**src/rtl/systolic_feeder_pkg.sv**
```systemverilog
// Shared array geometry, feeder timing constants and the feeder state encoding.
package systolic_feeder_pkg;
    localparam int ARRAY_ROWS   = 8;
    localparam int ARRAY_COLS   = 8;
    localparam int ACT_WIDTH    = 8;
    localparam int WGT_WIDTH    = 8;
    localparam int MAC_LATENCY  = 3;
    localparam int K_WIDTH      = 16;
    // Enabled cycles needed for the last beat to reach the far corner PE and retire.
    localparam int FLUSH_CYCLES = (ARRAY_ROWS - 1) + (ARRAY_COLS - 1) + MAC_LATENCY;
    localparam int FLUSH_W      = $clog2(FLUSH_CYCLES);

    typedef enum logic [2:0] {
        IDLE,
        CLEAR,
        FEED,
        DRAIN,
        DONE
    } feeder_state_t;
endpackage

```
**src/rtl/systolic_feeder_if.sv**
```systemverilog
// Joint activation/weight stream from the tile buffers into the feeder.
interface systolic_feeder_if;
    import systolic_feeder_pkg::*;

    logic                            act_valid;
    logic                            act_ready;
    logic [ACT_WIDTH*ARRAY_ROWS-1:0] act_data;
    logic                            wgt_valid;
    logic                            wgt_ready;
    logic [WGT_WIDTH*ARRAY_COLS-1:0] wgt_data;

    modport master (
        output act_valid, act_data, wgt_valid, wgt_data,
        input  act_ready, wgt_ready
    );

    modport slave (
        input  act_valid, act_data, wgt_valid, wgt_data,
        output act_ready, wgt_ready
    );
endinterface

```
**src/rtl/systolic_feeder_act_skew_line.sv**
```systemverilog
// Enable-gated delay line that skews one activation row by DEPTH array cycles.
module act_skew_line #(
    parameter int DEPTH = 1,
    parameter int WIDTH = 8
) (
    input  logic             clk,
    input  logic             clr,
    input  logic             en,
    input  logic [WIDTH-1:0] din,
    output logic [WIDTH-1:0] dout
);
    logic [WIDTH-1:0] stages [DEPTH];

    always_ff @(posedge clk) begin
        if (clr) begin
            for (int i = 0; i < DEPTH; i++) stages[i] <= '0;
        end else if (en) begin
            stages[0] <= din;
            for (int i = 1; i < DEPTH; i++) stages[i] <= stages[i-1];
        end
    end

    assign dout = stages[DEPTH-1];
endmodule

```
**src/rtl/systolic_feeder.sv**
```systemverilog
// West/north boundary feeder for the 8x8 weight-stationary array: skews
// activations, sequences array controls and zero-flushes the pipeline per tile.
//
//   state | meaning
//   IDLE  | waiting for start
//   CLEAR | one cycle clearing array accumulators and feeder skew lines
//   FEED  | accepting joint act/wgt beats; no beat means array stalled
//   DRAIN | FLUSH_CYCLES enabled cycles pushing zeros through the array
//   DONE  | one-cycle completion pulse; accumulators hold the tile result
module systolic_feeder
    import systolic_feeder_pkg::*;
(
    input  logic                            clk,
    input  logic                            rst,
    input  logic                            start,
    input  logic [K_WIDTH-1:0]              k_len,
    output logic                            busy,
    output logic                            done,
    output logic                            tile_overflow,
    systolic_feeder_if.slave                strm,
    output logic                            sa_enable,
    output logic                            sa_clear_acc,
    output logic                            sa_valid_reset,
    output logic [ACT_WIDTH*ARRAY_ROWS-1:0] sa_act_packed,
    output logic [WGT_WIDTH*ARRAY_COLS-1:0] sa_wgt_packed,
    output logic                            sa_data_valid_in,
    input  logic                            sa_any_overflow
);
    feeder_state_t      state;
    logic [K_WIDTH-1:0] beats_left;
    logic [FLUSH_W-1:0] flush_cnt;
    logic               fire;
    logic               skew_clr;

    assign fire          = (state == FEED) && strm.act_valid && strm.wgt_valid;
    assign strm.act_ready = (state == FEED) && strm.wgt_valid;
    assign strm.wgt_ready = (state == FEED) && strm.act_valid;

    assign busy             = (state != IDLE);
    assign done             = (state == DONE);
    assign sa_clear_acc     = (state == CLEAR);
    assign sa_valid_reset   = (state == CLEAR);
    assign sa_enable        = fire || (state == DRAIN);
    assign sa_data_valid_in = fire;
    assign sa_wgt_packed    = fire ? strm.wgt_data : '0;
    assign skew_clr         = rst || (state == CLEAR);

    always_ff @(posedge clk) begin
        if (rst) begin
            state         <= IDLE;
            beats_left    <= '0;
            flush_cnt     <= '0;
            tile_overflow <= 1'b0;
        end else begin
            case (state)
                IDLE: begin
                    if (start) begin
                        tile_overflow <= 1'b0;
                        beats_left    <= k_len;
                        state         <= (k_len == '0) ? DONE : CLEAR;
                    end
                end
                CLEAR: begin
                    tile_overflow <= 1'b0;
                    state         <= FEED;
                end
                FEED: begin
                    if (fire) begin
                        tile_overflow <= tile_overflow | sa_any_overflow;
                        beats_left    <= beats_left - K_WIDTH'(1);
                        if (beats_left == K_WIDTH'(1)) begin
                            flush_cnt <= FLUSH_W'(FLUSH_CYCLES - 1);
                            state     <= DRAIN;
                        end
                    end
                end
                DRAIN: begin
                    tile_overflow <= tile_overflow | sa_any_overflow;
                    if (flush_cnt == '0) state <= DONE;
                    else                 flush_cnt <= flush_cnt - FLUSH_W'(1);
                end
                DONE:    state <= IDLE;
                default: state <= IDLE;
            endcase
        end
    end

    // Row 0 needs no delay; deeper rows see zeros whenever no beat is accepted.
    assign sa_act_packed[0 +: ACT_WIDTH] = fire ? strm.act_data[0 +: ACT_WIDTH] : '0;

    for (genvar r = 1; r < ARRAY_ROWS; r++) begin : g_skew
        act_skew_line #(
            .DEPTH(r),
            .WIDTH(ACT_WIDTH)
        ) u_skew (
            .clk  (clk),
            .clr  (skew_clr),
            .en   (sa_enable),
            .din  (fire ? strm.act_data[r*ACT_WIDTH +: ACT_WIDTH] : '0),
            .dout (sa_act_packed[r*ACT_WIDTH +: ACT_WIDTH])
        );
    end
endmodule

```
**src/flat_wrapper.sv**
```systemverilog
// flat-port wrapper written by rule: the top's interface ports become plain ports
module systolic_feeder_flat import systolic_feeder_pkg::*;
  (clk, rst, start, k_len, busy, done, tile_overflow, sa_enable, sa_clear_acc, sa_valid_reset, sa_act_packed, sa_wgt_packed, sa_data_valid_in, sa_any_overflow, strm_act_valid, strm_act_data, strm_wgt_valid, strm_wgt_data, strm_act_ready, strm_wgt_ready);
  systolic_feeder_if strm_i ();
  input  logic clk;
  input  logic rst;
  input  logic start;
  input  logic [K_WIDTH-1:0] k_len;
  output logic busy;
  output logic done;
  output logic tile_overflow;
  output logic sa_enable;
  output logic sa_clear_acc;
  output logic sa_valid_reset;
  output logic [ACT_WIDTH*ARRAY_ROWS-1:0] sa_act_packed;
  output logic [WGT_WIDTH*ARRAY_COLS-1:0] sa_wgt_packed;
  output logic sa_data_valid_in;
  input  logic sa_any_overflow;
  input wire logic [$bits(strm_i.act_valid)-1:0] strm_act_valid;
  input wire logic [$bits(strm_i.act_data)-1:0] strm_act_data;
  input wire logic [$bits(strm_i.wgt_valid)-1:0] strm_wgt_valid;
  input wire logic [$bits(strm_i.wgt_data)-1:0] strm_wgt_data;
  output wire logic [$bits(strm_i.act_ready)-1:0] strm_act_ready;
  output wire logic [$bits(strm_i.wgt_ready)-1:0] strm_wgt_ready;
  assign strm_i.act_valid = strm_act_valid;
  assign strm_i.act_data = strm_act_data;
  assign strm_i.wgt_valid = strm_wgt_valid;
  assign strm_i.wgt_data = strm_wgt_data;
  assign strm_act_ready = strm_i.act_ready;
  assign strm_wgt_ready = strm_i.wgt_ready;
  systolic_feeder u_core (.clk(clk), .rst(rst), .start(start), .k_len(k_len), .busy(busy), .done(done), .tile_overflow(tile_overflow), .strm(strm_i), .sa_enable(sa_enable), .sa_clear_acc(sa_clear_acc), .sa_valid_reset(sa_valid_reset), .sa_act_packed(sa_act_packed), .sa_wgt_packed(sa_wgt_packed), .sa_data_valid_in(sa_data_valid_in), .sa_any_overflow(sa_any_overflow));
endmodule
```
**config.mk**
```make
export PLATFORM = ihp-sg13g2
export DESIGN_NAME = systolic_feeder_flat
export DESIGN_NICKNAME = d
export VERILOG_FILES = /design/src/rtl/systolic_feeder_pkg.sv /design/src/rtl/systolic_feeder_if.sv /design/src/rtl/systolic_feeder_act_skew_line.sv /design/src/rtl/systolic_feeder.sv /design/src/flat_wrapper.sv
export SDC_FILE = /design/constraint.sdc
export NUM_CORES = 1
export LEC_CHECK = 0
export BUFFER_PORTS_ARGS = -buffer_cell sg13g2_buf_4
export CAP_MARGIN = 0
export CELL_PAD_IN_SITES_DETAIL_PLACEMENT = 1
export CELL_PAD_IN_SITES_GLOBAL_PLACEMENT = 1
export CORE_MARGIN = 30
export CORE_UTILIZATION = 43
export CTS_CLUSTER_SIZE = 5
export DETAILED_ROUTE_END_ITERATION = 8
export PLACE_DENSITY = 0.89
export SLEW_MARGIN = 5
export SYNTH_ARGS = -nofsm -noshare
export SYNTH_HDL_FRONTEND = slang
export SYNTH_SLANG_ARGS = --single-unit
```
**constraint.sdc**
```tcl
create_clock -name clk -period 1.6 [get_ports clk]
set_clock_uncertainty 0.1 [all_clocks]
set_input_delay 0.08 -clock clk [delete_from_list [all_inputs] [get_ports clk]]
set_output_delay 0.08 -clock clk [all_outputs]
set_load 0.02 [all_outputs]
```
After elaboration in Yosys (flattened, before gate mapping)

Memories as Yosys holds them, arrays and structs flattened.
Cells that the tools add are included.

Bits in registers: 25
RAM bits: 224
Bits of input ports: 150
Output and inout bits: 137
Logic and storage cells: 127
Memories kept: 7

$add $sub $neg: 2
Eq/ne operators: 10
Muxes and demuxes: 59
Bitwise gates (word level): 28
Reductions and logical operators: 17

Memory list:

| memory                         | depth | width | rd ports | clocked after Yosys merged registers in | wr ports | line                                | source |
|---|---|---|---|---|---|---|---|
| u_core.g_skew[7].u_skew.stages | 7     | 8     | 7        | 0                                       | 7        | systolic_feeder_act_skew_line.sv:12 | `logic [WIDTH-1:0] stages [DEPTH];` |
| u_core.g_skew[6].u_skew.stages | 6     | 8     | 6        | 0                                       | 6        | systolic_feeder_act_skew_line.sv:12 |  |
| u_core.g_skew[5].u_skew.stages | 5     | 8     | 5        | 0                                       | 5        | systolic_feeder_act_skew_line.sv:12 |  |
| u_core.g_skew[4].u_skew.stages | 4     | 8     | 4        | 0                                       | 4        | systolic_feeder_act_skew_line.sv:12 |  |
| u_core.g_skew[3].u_skew.stages | 3     | 8     | 3        | 0                                       | 3        | systolic_feeder_act_skew_line.sv:12 |  |
| u_core.g_skew[2].u_skew.stages | 2     | 8     | 2        | 0                                       | 2        | systolic_feeder_act_skew_line.sv:12 |  |
| +1 memories                    | --    | --    | --       | --                                      | --       | --                                  |  |

Operators by type and width:

| cell                                                                    | count |
|---|---|
| 8-bit 2-to-1 mux                                                        | 36 |
| 64-bit 2-to-1 mux                                                       | 1 |
| 16-bit 2-to-1 mux                                                       | 2 |
| 16-bit one-hot mux with 2 select lines                                  | 1 |
| 1-bit bitwise OR                                                        | 28 |
| 16-bit by 1-bit equality test with 1-bit output (second input constant) | 1 |
| 16-bit zero test                                                        | 1 |
| 16-bit by 1-bit subtractor with 16-bit output (second input constant)   | 1 |
| 3-bit 2-to-1 mux                                                        | 5 |
| 5-bit 2-to-1 mux                                                        | 3 |
| 3-bit one-hot mux with 4 select lines                                   | 1 |
| 5-bit one-hot mux with 2 select lines                                   | 1 |
| 1-bit 2-to-1 mux                                                        | 8 |
| 2-bit != test (second input constant)                                   | 4 |
| 4-bit AND reduction                                                     | 2 |
| 8-bit OR reduction                                                      | 1 |
| 3-bit by 2-bit equality test with 1-bit output (second input constant)  | 2 |
| 3-bit AND reduction                                                     | 2 |
| 5-bit zero test                                                         | 1 |
| 5-bit by 1-bit subtractor with 5-bit output (second input constant)     | 1 |
| 1-bit one-hot mux with 4 select lines                                   | 1 |
| 2-bit nonzero test                                                      | 2 |
| 4-bit nonzero test                                                      | 1 |
| 3-bit by 1-bit equality test with 1-bit output (second input constant)  | 1 |
| other kinds (6)                                                         | 9 |

Logic depth before layout (Yosys ltp)

Gate-level depths: netlist (run 1).

Word-level depth: 9
Gate-level depth with buffers: 10
Depth with buffers taken out: 6

Cells and area by module

From an unflattened synthesis (run 1), not the netlist that was laid out.

Cells, all modules: 1357
Area, all modules: 24103.9 um^2

Modules (own cells, without submodules):

| module                                   | instances | cells each | area an instance (um^2) | seq. area each (um^2) |
|---|---|---|---|---|
| act_skew_line at u_core.g_skew[7].u_skew | 1         | 251        | 4753.7                  | 2743.4 |
| act_skew_line at u_core.g_skew[6].u_skew | 1         | 217        | 4390.8                  | 2351.5 |
| systolic_feeder                          | 1         | 351        | 4327.0                  | 1224.7 |
| act_skew_line at u_core.g_skew[5].u_skew | 1         | 175        | 3567.1                  | 1959.6 |
| act_skew_line at u_core.g_skew[4].u_skew | 1         | 140        | 2834.1                  | 1567.6 |
| act_skew_line at u_core.g_skew[3].u_skew | 1         | 112        | 2215.4                  | 1175.7 |
| act_skew_line at u_core.g_skew[2].u_skew | 1         | 77         | 1389.8                  | 783.8 |
| act_skew_line at u_core.g_skew[1].u_skew | 1         | 34         | 626.0                   | 391.9 |

Least setup slack after synthesis (run 1)

Ideal clock, no wire load.

Path type: register to register
Start point: register u_core.state[2]
End point: memory u_core.g_skew[4].u_skew.stages[24][0], in the netlist u_core.g_skew[4].u_skew.stages[3][0]
Library setup time: 116 ps
Data arrival time: 1102 ps
Required time: 1384 ps
Slack: 282 ps
Stages on the path, launching flop included: 11
Path buffers: 5
Clock period less this slack: 1318 ps
Cells stage by stage: dfrbpq_1 buf_8 nor2_2 nand4_1 buf_4 a221oi_1 buf_4 buf_16 buf_8 a22oi_1 inv_1

RTL lines:

| element                | line                                | source |
|---|---|---|
| start, declared        | systolic_feeder.sv:29               | `feeder_state_t state;` |
| start signal, assigned | systolic_feeder.sv:60               | `state <= (k_len == '0) ? DONE : CLEAR;` |
| end, declared          | systolic_feeder_act_skew_line.sv:12 |  |

Final worst setup path (run 1)

Start point: input k_len[11]
End point: register u_core.state[2]

Word-level cells in the longest chain between the ends: 4

RTL lines:

| element                               | line                  | source |
|---|---|---|
| start, declared                       | flat_wrapper.sv:8     | `input logic [K_WIDTH-1:0] k_len;` |
| 16-bit zero test                      | systolic_feeder.sv:60 |  |
| 3-bit 2-to-1 mux                      | systolic_feeder.sv:60 |  |
| 3-bit 2-to-1 mux                      | systolic_feeder.sv:57 | `if (start) begin` |
| 3-bit one-hot mux with 4 select lines | systolic_feeder.sv:55 | `case (state)` |

Every way passes these cells. The select of a mux whose other input is x is not followed.
A chain may end at the register's enable or synchronous reset.

==> metrics.txt, run 1 <==
reg2reg end=u_core.g_skew[7].u_skew.stages[2][4]$_SDFFCE_PN0P_; fmax=about 620 MHz; Bufs on Longest Clock Path=3; CTS tree=done; failing checks=setup timing; sequential element share of the synthesized area=0.634; hold wc startpoint=strm_act_valid; gr usage total=0.0963; ANT nets after route=0; gpl congestion=approximately 0.65; Seq cells post-synth=around 250; Distinct cells, synth=30; Tap Cells=0; P per Cell Area=between 500 and 600 nW/um2; Filler cells=around 2600; die area=roughly 74000 um2; DIE WIDTH=around 270 um; post-synthesis cell count=~1000; port bufs=286; Tot Pwr=around 17 mW; Die Y=approximately 270 um; post-synthesis simple-gate area fraction=0.0826; WL Metal2=31400 um; worst hold path type=input port to flop; DRC Markers=0; # IOs=approximately 290; grt total ovfl=0; Crit-path slowest cell=dlygate4sd3_1; Syn Area/Cell=around 18 um2; actual slew at the worst max-slew pin=slightly above 0.3 ns; cells along the critical path=dlygate4sd3_1 -> buf_4 -> nor4_1 -> nand4_1 -> buf_2 -> nor3_1 -> nor2_1 -> nor3_1 -> dlygate4sd3_1; hold path endpoint=u_core.beats_left[5]$_SDFFE_PP0P_; Slew headroom=0.879; Crit path max-delay family=buffers and inverters; Yosys warning count=1; area of the multi-input gates=between 4000 and 5000 um2; startpoint types=input port; Compound-Gate Fraction of Synth Area=0.155; Critical Path AT=roughly 1.7 ns; CP required=between 1.5 and 2 ns; outcome=finished with violations; max-slew violations=0; ratio of cells with drive above 1 in the final layout=0.244; Post-Place Worst Slack=-0.0249 ns; RR Startpoint=u_core.state[0]$_SDFFE_PP0P_; top-count cell post-synth=dfrbpq_1; clock sink count=~250; WL per Instance=about 33 um; Metal4 routed WL=around 1300 um; vias=roughly 9700; Post-Layout Cell Count=roughly 1800; Num CTS Buffers=59; pin count of the biggest net entering global routing=9; H-tree levels=3; max cap viols=0; FF-to-FF setup slack=0.10 ns; Reg clk slew, reported paths=~0.020 ns; Root Buffer=buf_8; iteration-0 DRC count of the detailed router=479; ys flop type=dfrbpq_1; CP bufs+invs=4; Cell Area, Synth=19300 um2; Metal3 WL post-DR=24800 um; router iterations before antenna repair=4; initial antenna violation count=0; final net count=between 1500 and 2000; hpwl dp=39700 um; first-pass GRT wire length=81100 um; cell taking the most area after synthesis=dfrbpq_1; # placed instances=around 1600; min Tclk post-route=approximately 1.6 ns; Crit Path Class=input port to flop; pins over their fanout limit=0; most frequent cells after synthesis=dfrbpq_1, a22oi_1, inv_1, and2_1, buf_1; main combinational cell family by area after synthesis=compound AO/OA/AOI/OAI gates; Top Metal Used=Metal5; Via density=approximately 5.5; hold depth=6; Initial Utilization=0.439; Worst setup EP type=flop; worst-path fanout max=2; worst setup margin=-0.0171 ns; VDD IR max=about 23 mV; core area=43900 um2; fin crit share=1.01; xor and xnor area share after synthesis=0.000754; multiplexer share of the synthesized area=0.00565; Worst R2R Path Depth=10; slowest stage delay, CP=0.40 ns; Final Setup Violations=1; P_leak=approximately 970 nW; top-area cell type share of the netlist area=0.634; insertion delay to the later sink of the worst-skew pair=0.32 ns; Final Hold Fails=0; row count=55; Detailed Route WL=between 50000 and 60000 um; Synth-to-Final Area Change=54.1%; vias in the first global route=a little over 10000; Synth area leaders=dfrbpq_1, a22oi_1, inv_1, and2_1, buf_1; number of diodes=0; register area=about 12000 um2
==> stage by stage <==
| stage | TNS (ns) | hold slack (ns) | utilization | cell area (um2) |
|---|---|---|---|---|
| 2_1_floorplan | 0 | 0.0908 | - | 21100 |
| 3_3_place_gp | 0 | 0.151 | 0.576 | 25300 |
| 3_5_place_dp | -0.0770 | 0.153 | 0.576 | 25300 |
| 4_1_cts | 0 | 0.0577 | 0.668 | 29300 |
| 5_1_grt | -0.370 | 0.120 | 0.676 | 29700 |
| 6_report | -0.0171 | 0.133 | 0.676 | 29700 |
==> final cells by class <==
cell class                      count  area share
Clock inverter                      1    0.000183
Inverter                          232      0.0430
Clock buffer                       65      0.0927
Tie cell                          249      0.0609
Multi-Input combinational cell    460       0.160
Sequential cell                   249       0.411
Timing Repair Buffer              498       0.233
==> routing by layer <==
layer / track usage / vias up
Metal2: 0.250 / 4622
Metal4: 0 / 4
Metal3: 0.146 / 211
Metal1: - / 4861
Metal5: 0 / -
==> sequential cells by signal, indices dropped and copies added (netlist names) <==
| name | count |
|---|---|
| u_core.tile_overflow | 1 |
| u_core.flush_cnt | 5 |
| u_core.g_skew.u_skew.stages | 224 |
| u_core.beats_left | 16 |
| u_core.state | 3 |
==> report_power, final <==
| part | internal (mW) | switching (mW) | total (mW) |
|---|---|---|---|
| clock network | 5.45 | 2.26 | 7.71 |
| registers | 8.52 | 0.0381 | 8.56 |
| logic | 0.505 | 0.530 | 1.04 |
| total | 14.5 | 2.82 | 17.3 |
==> layout by cell type, fill, tap and decap left out, types with 2 or more instances in the layout <==
cell           instances
nor3_1                 8
nor4_1                11
dfrbpq_1             247
or2_1                  4
nor2_2                 3
inv_1                231
nor2b_1                4
a22oi_1              237
buf_2                 28
and4_1                 2
buf_4                291
nor2_1                26
nand4_1                5
a221oi_1               3
nor4_2                 2
mux2_1                 6
and2_2                 5
and2_1                73
dfrbpq_2               2
dlygate4sd3_1         76
buf_8                 36
nor3_2                 2
tiehi                249
nand2_1                9
o21ai_1               24
nand3_1                8
nand3b_1               3
or4_1                  2
nand2b_1               4
a21oi_1               16
buf_16                56
buf_1                 76
==> what timing repair did <==
action,CTS,global route
hold endpoints to repair,75,0
gates resized for setup,12,61
pin swaps,3,9
setup buffers,3,6
hold buffers,76,0
endpoints found under the setup margin,110,160
==> worst min-delay path: cells and delay by family <==
family	cells	cell delay [ns]
AND/OR/NAND/NOR	2	0.12
AO/OA/AOI/OAI	2	0.16
buffers and inverters	2	0.16
==> kinds of logic (layout without fill, tap and decap cells) <==
logic type                count (synthesis)  after routing
AOI/OAI and AO/OA                       280            280
xor gates and xnor gates                  1              1
buffers and inverters                   333            796
DFF                                     249            249
other                                     1            249
muxes                                     6              6
and+or+nand+nor                         173            173
==> worst max-delay path by stage <==
stage / start / cells past startpoint / slack (ns) / endpoint
detailed placement: u_core.state[0]$_SDFFE_PP0P_ / 8 / -0.02 / u_core.g_skew[3].u_skew.stages[0][9]$_SDFFCE_PN0P_
CTS: u_core.state[2]$_SDFFE_PP0P_ / 8 / 0.008 / sa_wgt_packed[19]
global route: k_len[11] / 9 / -0.06 / u_core.state[2]$_SDFFE_PP0P_
floorplan: u_core.state[2]$_SDFFE_PP0P_ / 10 / 0.28 / u_core.g_skew[4].u_skew.stages[3][0]$_SDFFCE_PN0P_
finish: k_len[11] / 9 / -0.02 / u_core.state[2]$_SDFFE_PP0P_
global placement: u_core.state[0]$_SDFFE_PP0P_ / 8 / 0.09 / u_core.g_skew[3].u_skew.stages[0][20]$_SDFFCE_PN0P_
Note: power is estimated with default switching activity, not from simulation.
==> run 2: changes to the inputs <==
==> constraint.sdc (replaced) <==
create_clock -name clk -period 1.6 [get_ports clk]
set_clock_uncertainty 0.1 [all_clocks]
set_input_delay 0.08 -clock clk [delete_from_list [all_inputs] [get_ports clk]]
set_output_delay 0.08 -clock clk [all_outputs]
set_load 0.05 [all_outputs]
==> metrics.txt, run 2 (synthesized netlist as in run 1, its figures left out) <==
Synth-to-Final Area Change=55.6%; Final Core Density=0.682 (+0.00632); Post-Place Worst Slack=-0.129 ns (-0.104 ns); Num CTS Buffers=59 (unchanged); Final Hold Fails=0 (unchanged); vias in the first global route=10300 (+0.56%); P_leak=966 nW (-0.41%); max-slew violations=0 (unchanged); gpl congestion=0.646 (-0.37%); Crit-path slowest cell=or4_1; actual slew at the worst max-slew pin=0.392 ns (+0.0879 ns); max FFs per register=224 (unchanged); Final Setup Violations=0 (-1); min Tclk post-route=1.60 ns (-0.0198 ns); fmax=626 MHz (+1.2%); router iterations before antenna repair=5 (+1); grt total ovfl=0 (unchanged); most frequent cells in the layout=buf_4, tiehi, dfrbpq_1; gr usage total=0.0989 (+0.00252); Reg clk slew, reported paths=0.02 ns (about the same); insertion delay to the later sink of the worst-skew pair=0.33 ns (about the same); Detailed Route WL=63500 um (+10%); hpwl dp=39200 um (-1.2%); DIE WIDTH=272 um (unchanged); Top reg by flops=u_core.g_skew.u_skew.stages; clock sink count=249 (unchanged); Slew headroom=0.844 (-0.0350); Worst setup EP type=flop; VDD IR max=15.7 mV (-32%); Die Y=272 um (unchanged); Post-Layout Cell Count=1754 (unchanged); Critical Path AT=1.70 ns (-0.02 ns); number of diodes=0 (unchanged); unrepaired setup endpoints after global routing=true; final net count=1899 (unchanged); worst hold path type=input port to flop; commonest non-fill, non-tap cell in the layout=buf_4; CP bufs+invs=1 (-3); core area=43900 um2 (unchanged); H-tree levels=3 (unchanged); slowest stage delay, CP=0.32 ns (-0.08 ns); Fin Hold WS=0.0411 ns (-0.0918 ns); row count=55 (unchanged); Via density=5.84 (+5.6%); Bufs on Longest Clock Path=3 (unchanged); Largest regs=u_core.g_skew.u_skew.stages: 224 flops, u_core.beats_left: 16 flops, u_core.flush_cnt: 5 flops; Cell Area, Placed=25100 um2 (-0.58%); die area=73800 um2 (unchanged); first-pass GRT wire length=83100 um (+2.5%); Crit Path Class=flop to flop; max cap viols=0 (unchanged); CP required=1.70 ns (about the same); ratio of cells with drive above 1 in the final layout=0.247 (+0.00342); ANT nets after route=0 (unchanged); Initial Utilization=0.439 (unchanged); outcome=finished, final reports clean; initial antenna violation count=0 (unchanged); Crit path max-delay family=simple AND/OR/NAND/NOR gates; setup tns final=0 ns (+0.0171 ns); worst setup margin=0.00274 ns (+0.0198 ns); startpoint types=flop; Root Buffer=buf_8; Tot Pwr=17.4 mW (+0.83%); # placed instances=1599 (-0.25%); fin crit share=0.998 (-0.0124); Tap Cells=0 (unchanged); Filler cells=2601 (-1.3%); worst-path fanout max=6 (+4); vias=10200 (+5.6%); pin count of the biggest net entering global routing=9 (unchanged); Final Cell Area=30000 um2 (+0.94%); port bufs=286 (unchanged); # IOs=287 (unchanged); CTS tree=done; WL per Instance=36.2 um (+10%); iteration-0 DRC count of the detailed router=725 (+51%); P per Cell Area=582 nW/um2 (-0.10%); DRC Markers=0 (unchanged); cells along the critical path=or4_1 -> buf_1 -> nor3_1 -> mux2_1 -> a22oi_1 -> nor2_1; pins over their fanout limit=0 (unchanged)
==> run 2: per-layer routing <==
metal	part of all wire	vias up	wire length, um	GRT usage
Metal1	-	4868	-	-
Metal2	0.54	4995	34300	0.259
Metal3	0.41	374	26300	0.148
Metal4	0.046	6	2890	0
Metal5	0.00039	-	25	0
==> run 2: power by group <==
| group | switching, mW | internal, mW |
|---|---|---|
| Clock | 2.31 | 5.45 |
| Sequential | 0.0393 | 8.52 |
| Combinational | 0.625 | 0.504 |
| Total | 2.97 | 14.5 |
==> run 2: repair_timing <==
action / 4_1_cts / 5_1_grt
resized for setup: 16 / 115
hold buffers: 74 / 0
endpoints found under the setup margin: 201 / 275
hold endpoints to repair: 75 / 0
pin swaps: 4 / 17
setup buffers: 6 / 9
==> run 2: layout make-up <==
class	instances	area, um2	area share
repair buffers	498	7200	0.240
multi-input cells	460	4730	0.158
flip-flops and latches	249	12200	0.407
tie cells	249	1810	0.0603
clock buffers	65	2750	0.0919
clock inverters	1	5.44	0.000182
inverters	232	1260	0.0422
==> run 2: path summary, 6_finish.rpt <==
path                                                             end  slack (ns)                                                from  cells after the start
hold reg to reg   u_core.g_skew[6].u_skew.stages[5][0]$_SDFFCE_PN0P_        0.19  u_core.g_skew[6].u_skew.stages[4][0]$_SDFFCE_PN0P_                      2
setup / recovery                   u_core.beats_left[6]$_SDFFE_PP0P_       0.003                   u_core.beats_left[1]$_SDFFE_PP0P_                      6
setup reg to reg                   u_core.beats_left[6]$_SDFFE_PP0P_       0.003                   u_core.beats_left[1]$_SDFFE_PP0P_                      6
hold / removal                     u_core.beats_left[3]$_SDFFE_PP0P_        0.04                                            k_len[3]                      5
==> run 2: worst reg2reg max path, delay by kind of cell, from the launching register on <==
kind	cells	stage delay, ns
AO/OA/AOI/OAI	1	0.08
buffers and inverters	1	0.17
flip-flops	1	0.22
multiplexers	1	0.19
AND/OR/NAND/NOR	3	0.70
==> run 3: changes to the inputs <==
- CORE_MARGIN: 30 -> default
==> metrics.txt, run 3 (synthesized netlist as in run 1, its figures left out) <==
RR Startpoint=u_core.state[1]$_SDFFE_PP0P_; hpwl dp=37000 um (-5.8%); Initial Utilization=0.439 (unchanged); min Tclk post-route=1.61 ns (+0.00867 ns); setup tns final=-0.00593 ns (-0.00593 ns); slowest stage delay, CP=0.25 ns (-0.07 ns); worst-path fanout max=8 (+2); Tap Cells=0 (unchanged); Filler cells=2577 (-0.92%); final net count=1895 (-0.21%); Largest regs=u_core.g_skew.u_skew.stages: 224 flops, u_core.beats_left: 16 flops, u_core.flush_cnt: 5 flops; Via density=5.87 (+0.56%); max FFs per register=224 (unchanged); unrepaired setup endpoints after global routing=true; most frequent cells in the layout=buf_4, tiehi, dfrbpq_1; Reg clk slew, reported paths=0.03 ns (about the same); iteration-0 DRC count of the detailed router=810 (+12%); WL per Instance=35.0 um (-3.2%); ANT nets after route=0 (unchanged); gr usage total=0.120 (+0.0208); core area=43900 um2 (unchanged); pins over their fanout limit=0 (unchanged); row count=55 (unchanged); Bufs on Longest Clock Path=3 (unchanged); max-slew violations=0 (unchanged); DIE WIDTH=247 um (-9.2%); Final Hold Fails=0 (unchanged); Tot Pwr=17.5 mW (+0.32%); Die Y=247 um (-9.2%); ratio of cells with drive above 1 in the final layout=0.254 (+0.00685); CTS tree=done; P per Cell Area=581 nW/um2 (-0.24%); Final Setup Violations=1 (+1); cells along the critical path=buf_2 -> nand3_1 -> buf_1 -> a21oi_1 -> buf_8 -> buf_1 -> o21ai_1 -> nand2_1 -> a21oi_1; CP required=1.70 ns (about the same); Crit-path slowest cell=dfrbpq_1; gpl congestion=0.610 (-5.5%); P_leak=963 nW (-0.23%); critical path startpoint=u_core.state[1]$_SDFFE_PP0P_; insertion delay to the later sink of the worst-skew pair=0.33 ns (about the same); worst setup margin=-0.00593 ns (-0.00867 ns); actual slew at the worst max-slew pin=0.427 ns (+0.0357 ns); Slew headroom=0.830 (-0.0142); router iterations before antenna repair=5 (unchanged); number of diodes=0 (unchanged); port bufs=286 (unchanged); vias=10300 (+0.33%); Root Buffer=buf_8; startpoint types=flop; vias in the first global route=10300 (+0.019%); H-tree levels=3 (unchanged); pin count of the biggest net entering global routing=9 (unchanged); outcome=finished with violations; die area=60800 um2 (-18%); max cap viols=0 (unchanged); fmax=623 MHz (-0.54%); initial antenna violation count=0 (unchanged); grt total ovfl=0 (unchanged); Num CTS Buffers=59 (unchanged); Critical Path AT=1.71 ns (about the same); DRC Markers=0 (unchanged); fin crit share=1.00 (+0.00542); Crit Path Class=flop to flop; worst hold path type=input port to flop; Top reg by flops=u_core.g_skew.u_skew.stages; VDD IR max=12.6 mV (-19%); first-pass GRT wire length=83300 um (+0.26%); Critical Path Sink=u_core.beats_left[4]$_SDFFE_PP0P_; failing checks=setup timing; FF-to-FF setup slack=-0.006 ns (about the same); Worst setup EP type=flop; # IOs=287 (unchanged); Synth-to-Final Area Change=56.5%; clock sink count=249 (unchanged); reg2reg end=u_core.beats_left[4]$_SDFFE_PP0P_; Detailed Route WL=61300 um (-3.4%); Worst R2R Path Depth=9 (+3)
run 3: cell count changes in the layout (fill, tap and decap cells not counted), sizes merged:
cell         previous run  this run
buf                   489       486
dlygate4sd3            74        73
run 3: stage by stage:
stage	utilization	instances	setup WS, ns	instance area [um2]	hold slack (ns)
6_report	0.686	1750	-0.00593	30100	0.0380
5_1_grt	0.686	1750	-0.120	30100	0.0231
4_1_cts	0.670	1744	0.00230	29400	0.0137
3_5_place_dp	0.579	1601	-0.0341	25400	0.161
3_3_place_gp	0.579	1601	0.0511	25400	0.154
2_1_floorplan	-	1291	0.156	21100	0.0908
run 3: critical path, delay by kind of cell (launching register included):
family,cells,cell delay [ns]
AO/OA/AOI/OAI,3,0.33
buffers and inverters,4,0.53
AND/OR/NAND/NOR,2,0.26
flip-flops,1,0.25
run 3: what timing repair did:
action	4_1_cts	5_1_grt
resized for setup	11	107
setup buffers	4	6
cloned	0	0
hold buffers	73	0
hold endpoints to repair	73	0
setup endpoints to repair	115	211
pin swaps	3	23
run 3: metal layers:
metal | GRT usage | up-vias | wire (um)
Metal1 | - | 4867 | -
Metal2 | 0.326 | 5025 | 34400
Metal3 | 0.165 | 379 | 24000
Metal4 | 0.00572 | 6 | 2840
Metal5 | 0 | - | 42
run 3: how the worst min path moves through the flow:
stage | startpoint | endpoint | slack, ns | depth (start not counted)
final | k_len[5] | u_core.beats_left[5]$_SDFFE_PP0P_ | 0.04 | 5
after global routing | k_len[4] | u_core.beats_left[4]$_SDFFE_PP0P_ | 0.02 | 4
after CTS | k_len[5] | u_core.beats_left[5]$_SDFFE_PP0P_ | 0.01 | 5
after detailed placement | strm_act_data[50] | u_core.g_skew[6].u_skew.stages[0][2]$_SDFFCE_PN0P_ | 0.16 | 3
after global placement | strm_act_data[51] | u_core.g_skew[6].u_skew.stages[0][3]$_SDFFCE_PN0P_ | 0.15 | 3
after floorplan | strm_act_data[8] | u_core.g_skew[1].u_skew.stages[0][0]$_SDFFCE_PN0P_ | 0.09 | 2
run 3: power by group:
| group | internal, mW | switching [mW] | total [mW] |
|---|---|---|---|
| Clock | 5.45 | 2.34 | 7.80 |
| Combinational | 0.522 | 0.624 | 1.15 |
| Sequential | 8.52 | 0.0379 | 8.56 |
| Total | 14.5 | 3.01 | 17.5 |
run 3: final cells by class:
type,count,area (um2),share of cell area
Sequential cell,249,12200,0.405
Timing Repair Buffer,494,7370,0.245
Multi-Input combinational cell,460,4740,0.157
Clock buffer,65,2750,0.0913
Tie cell,249,1810,0.0600
Inverter,232,1260,0.0420
Clock inverter,1,5.44,0.000181
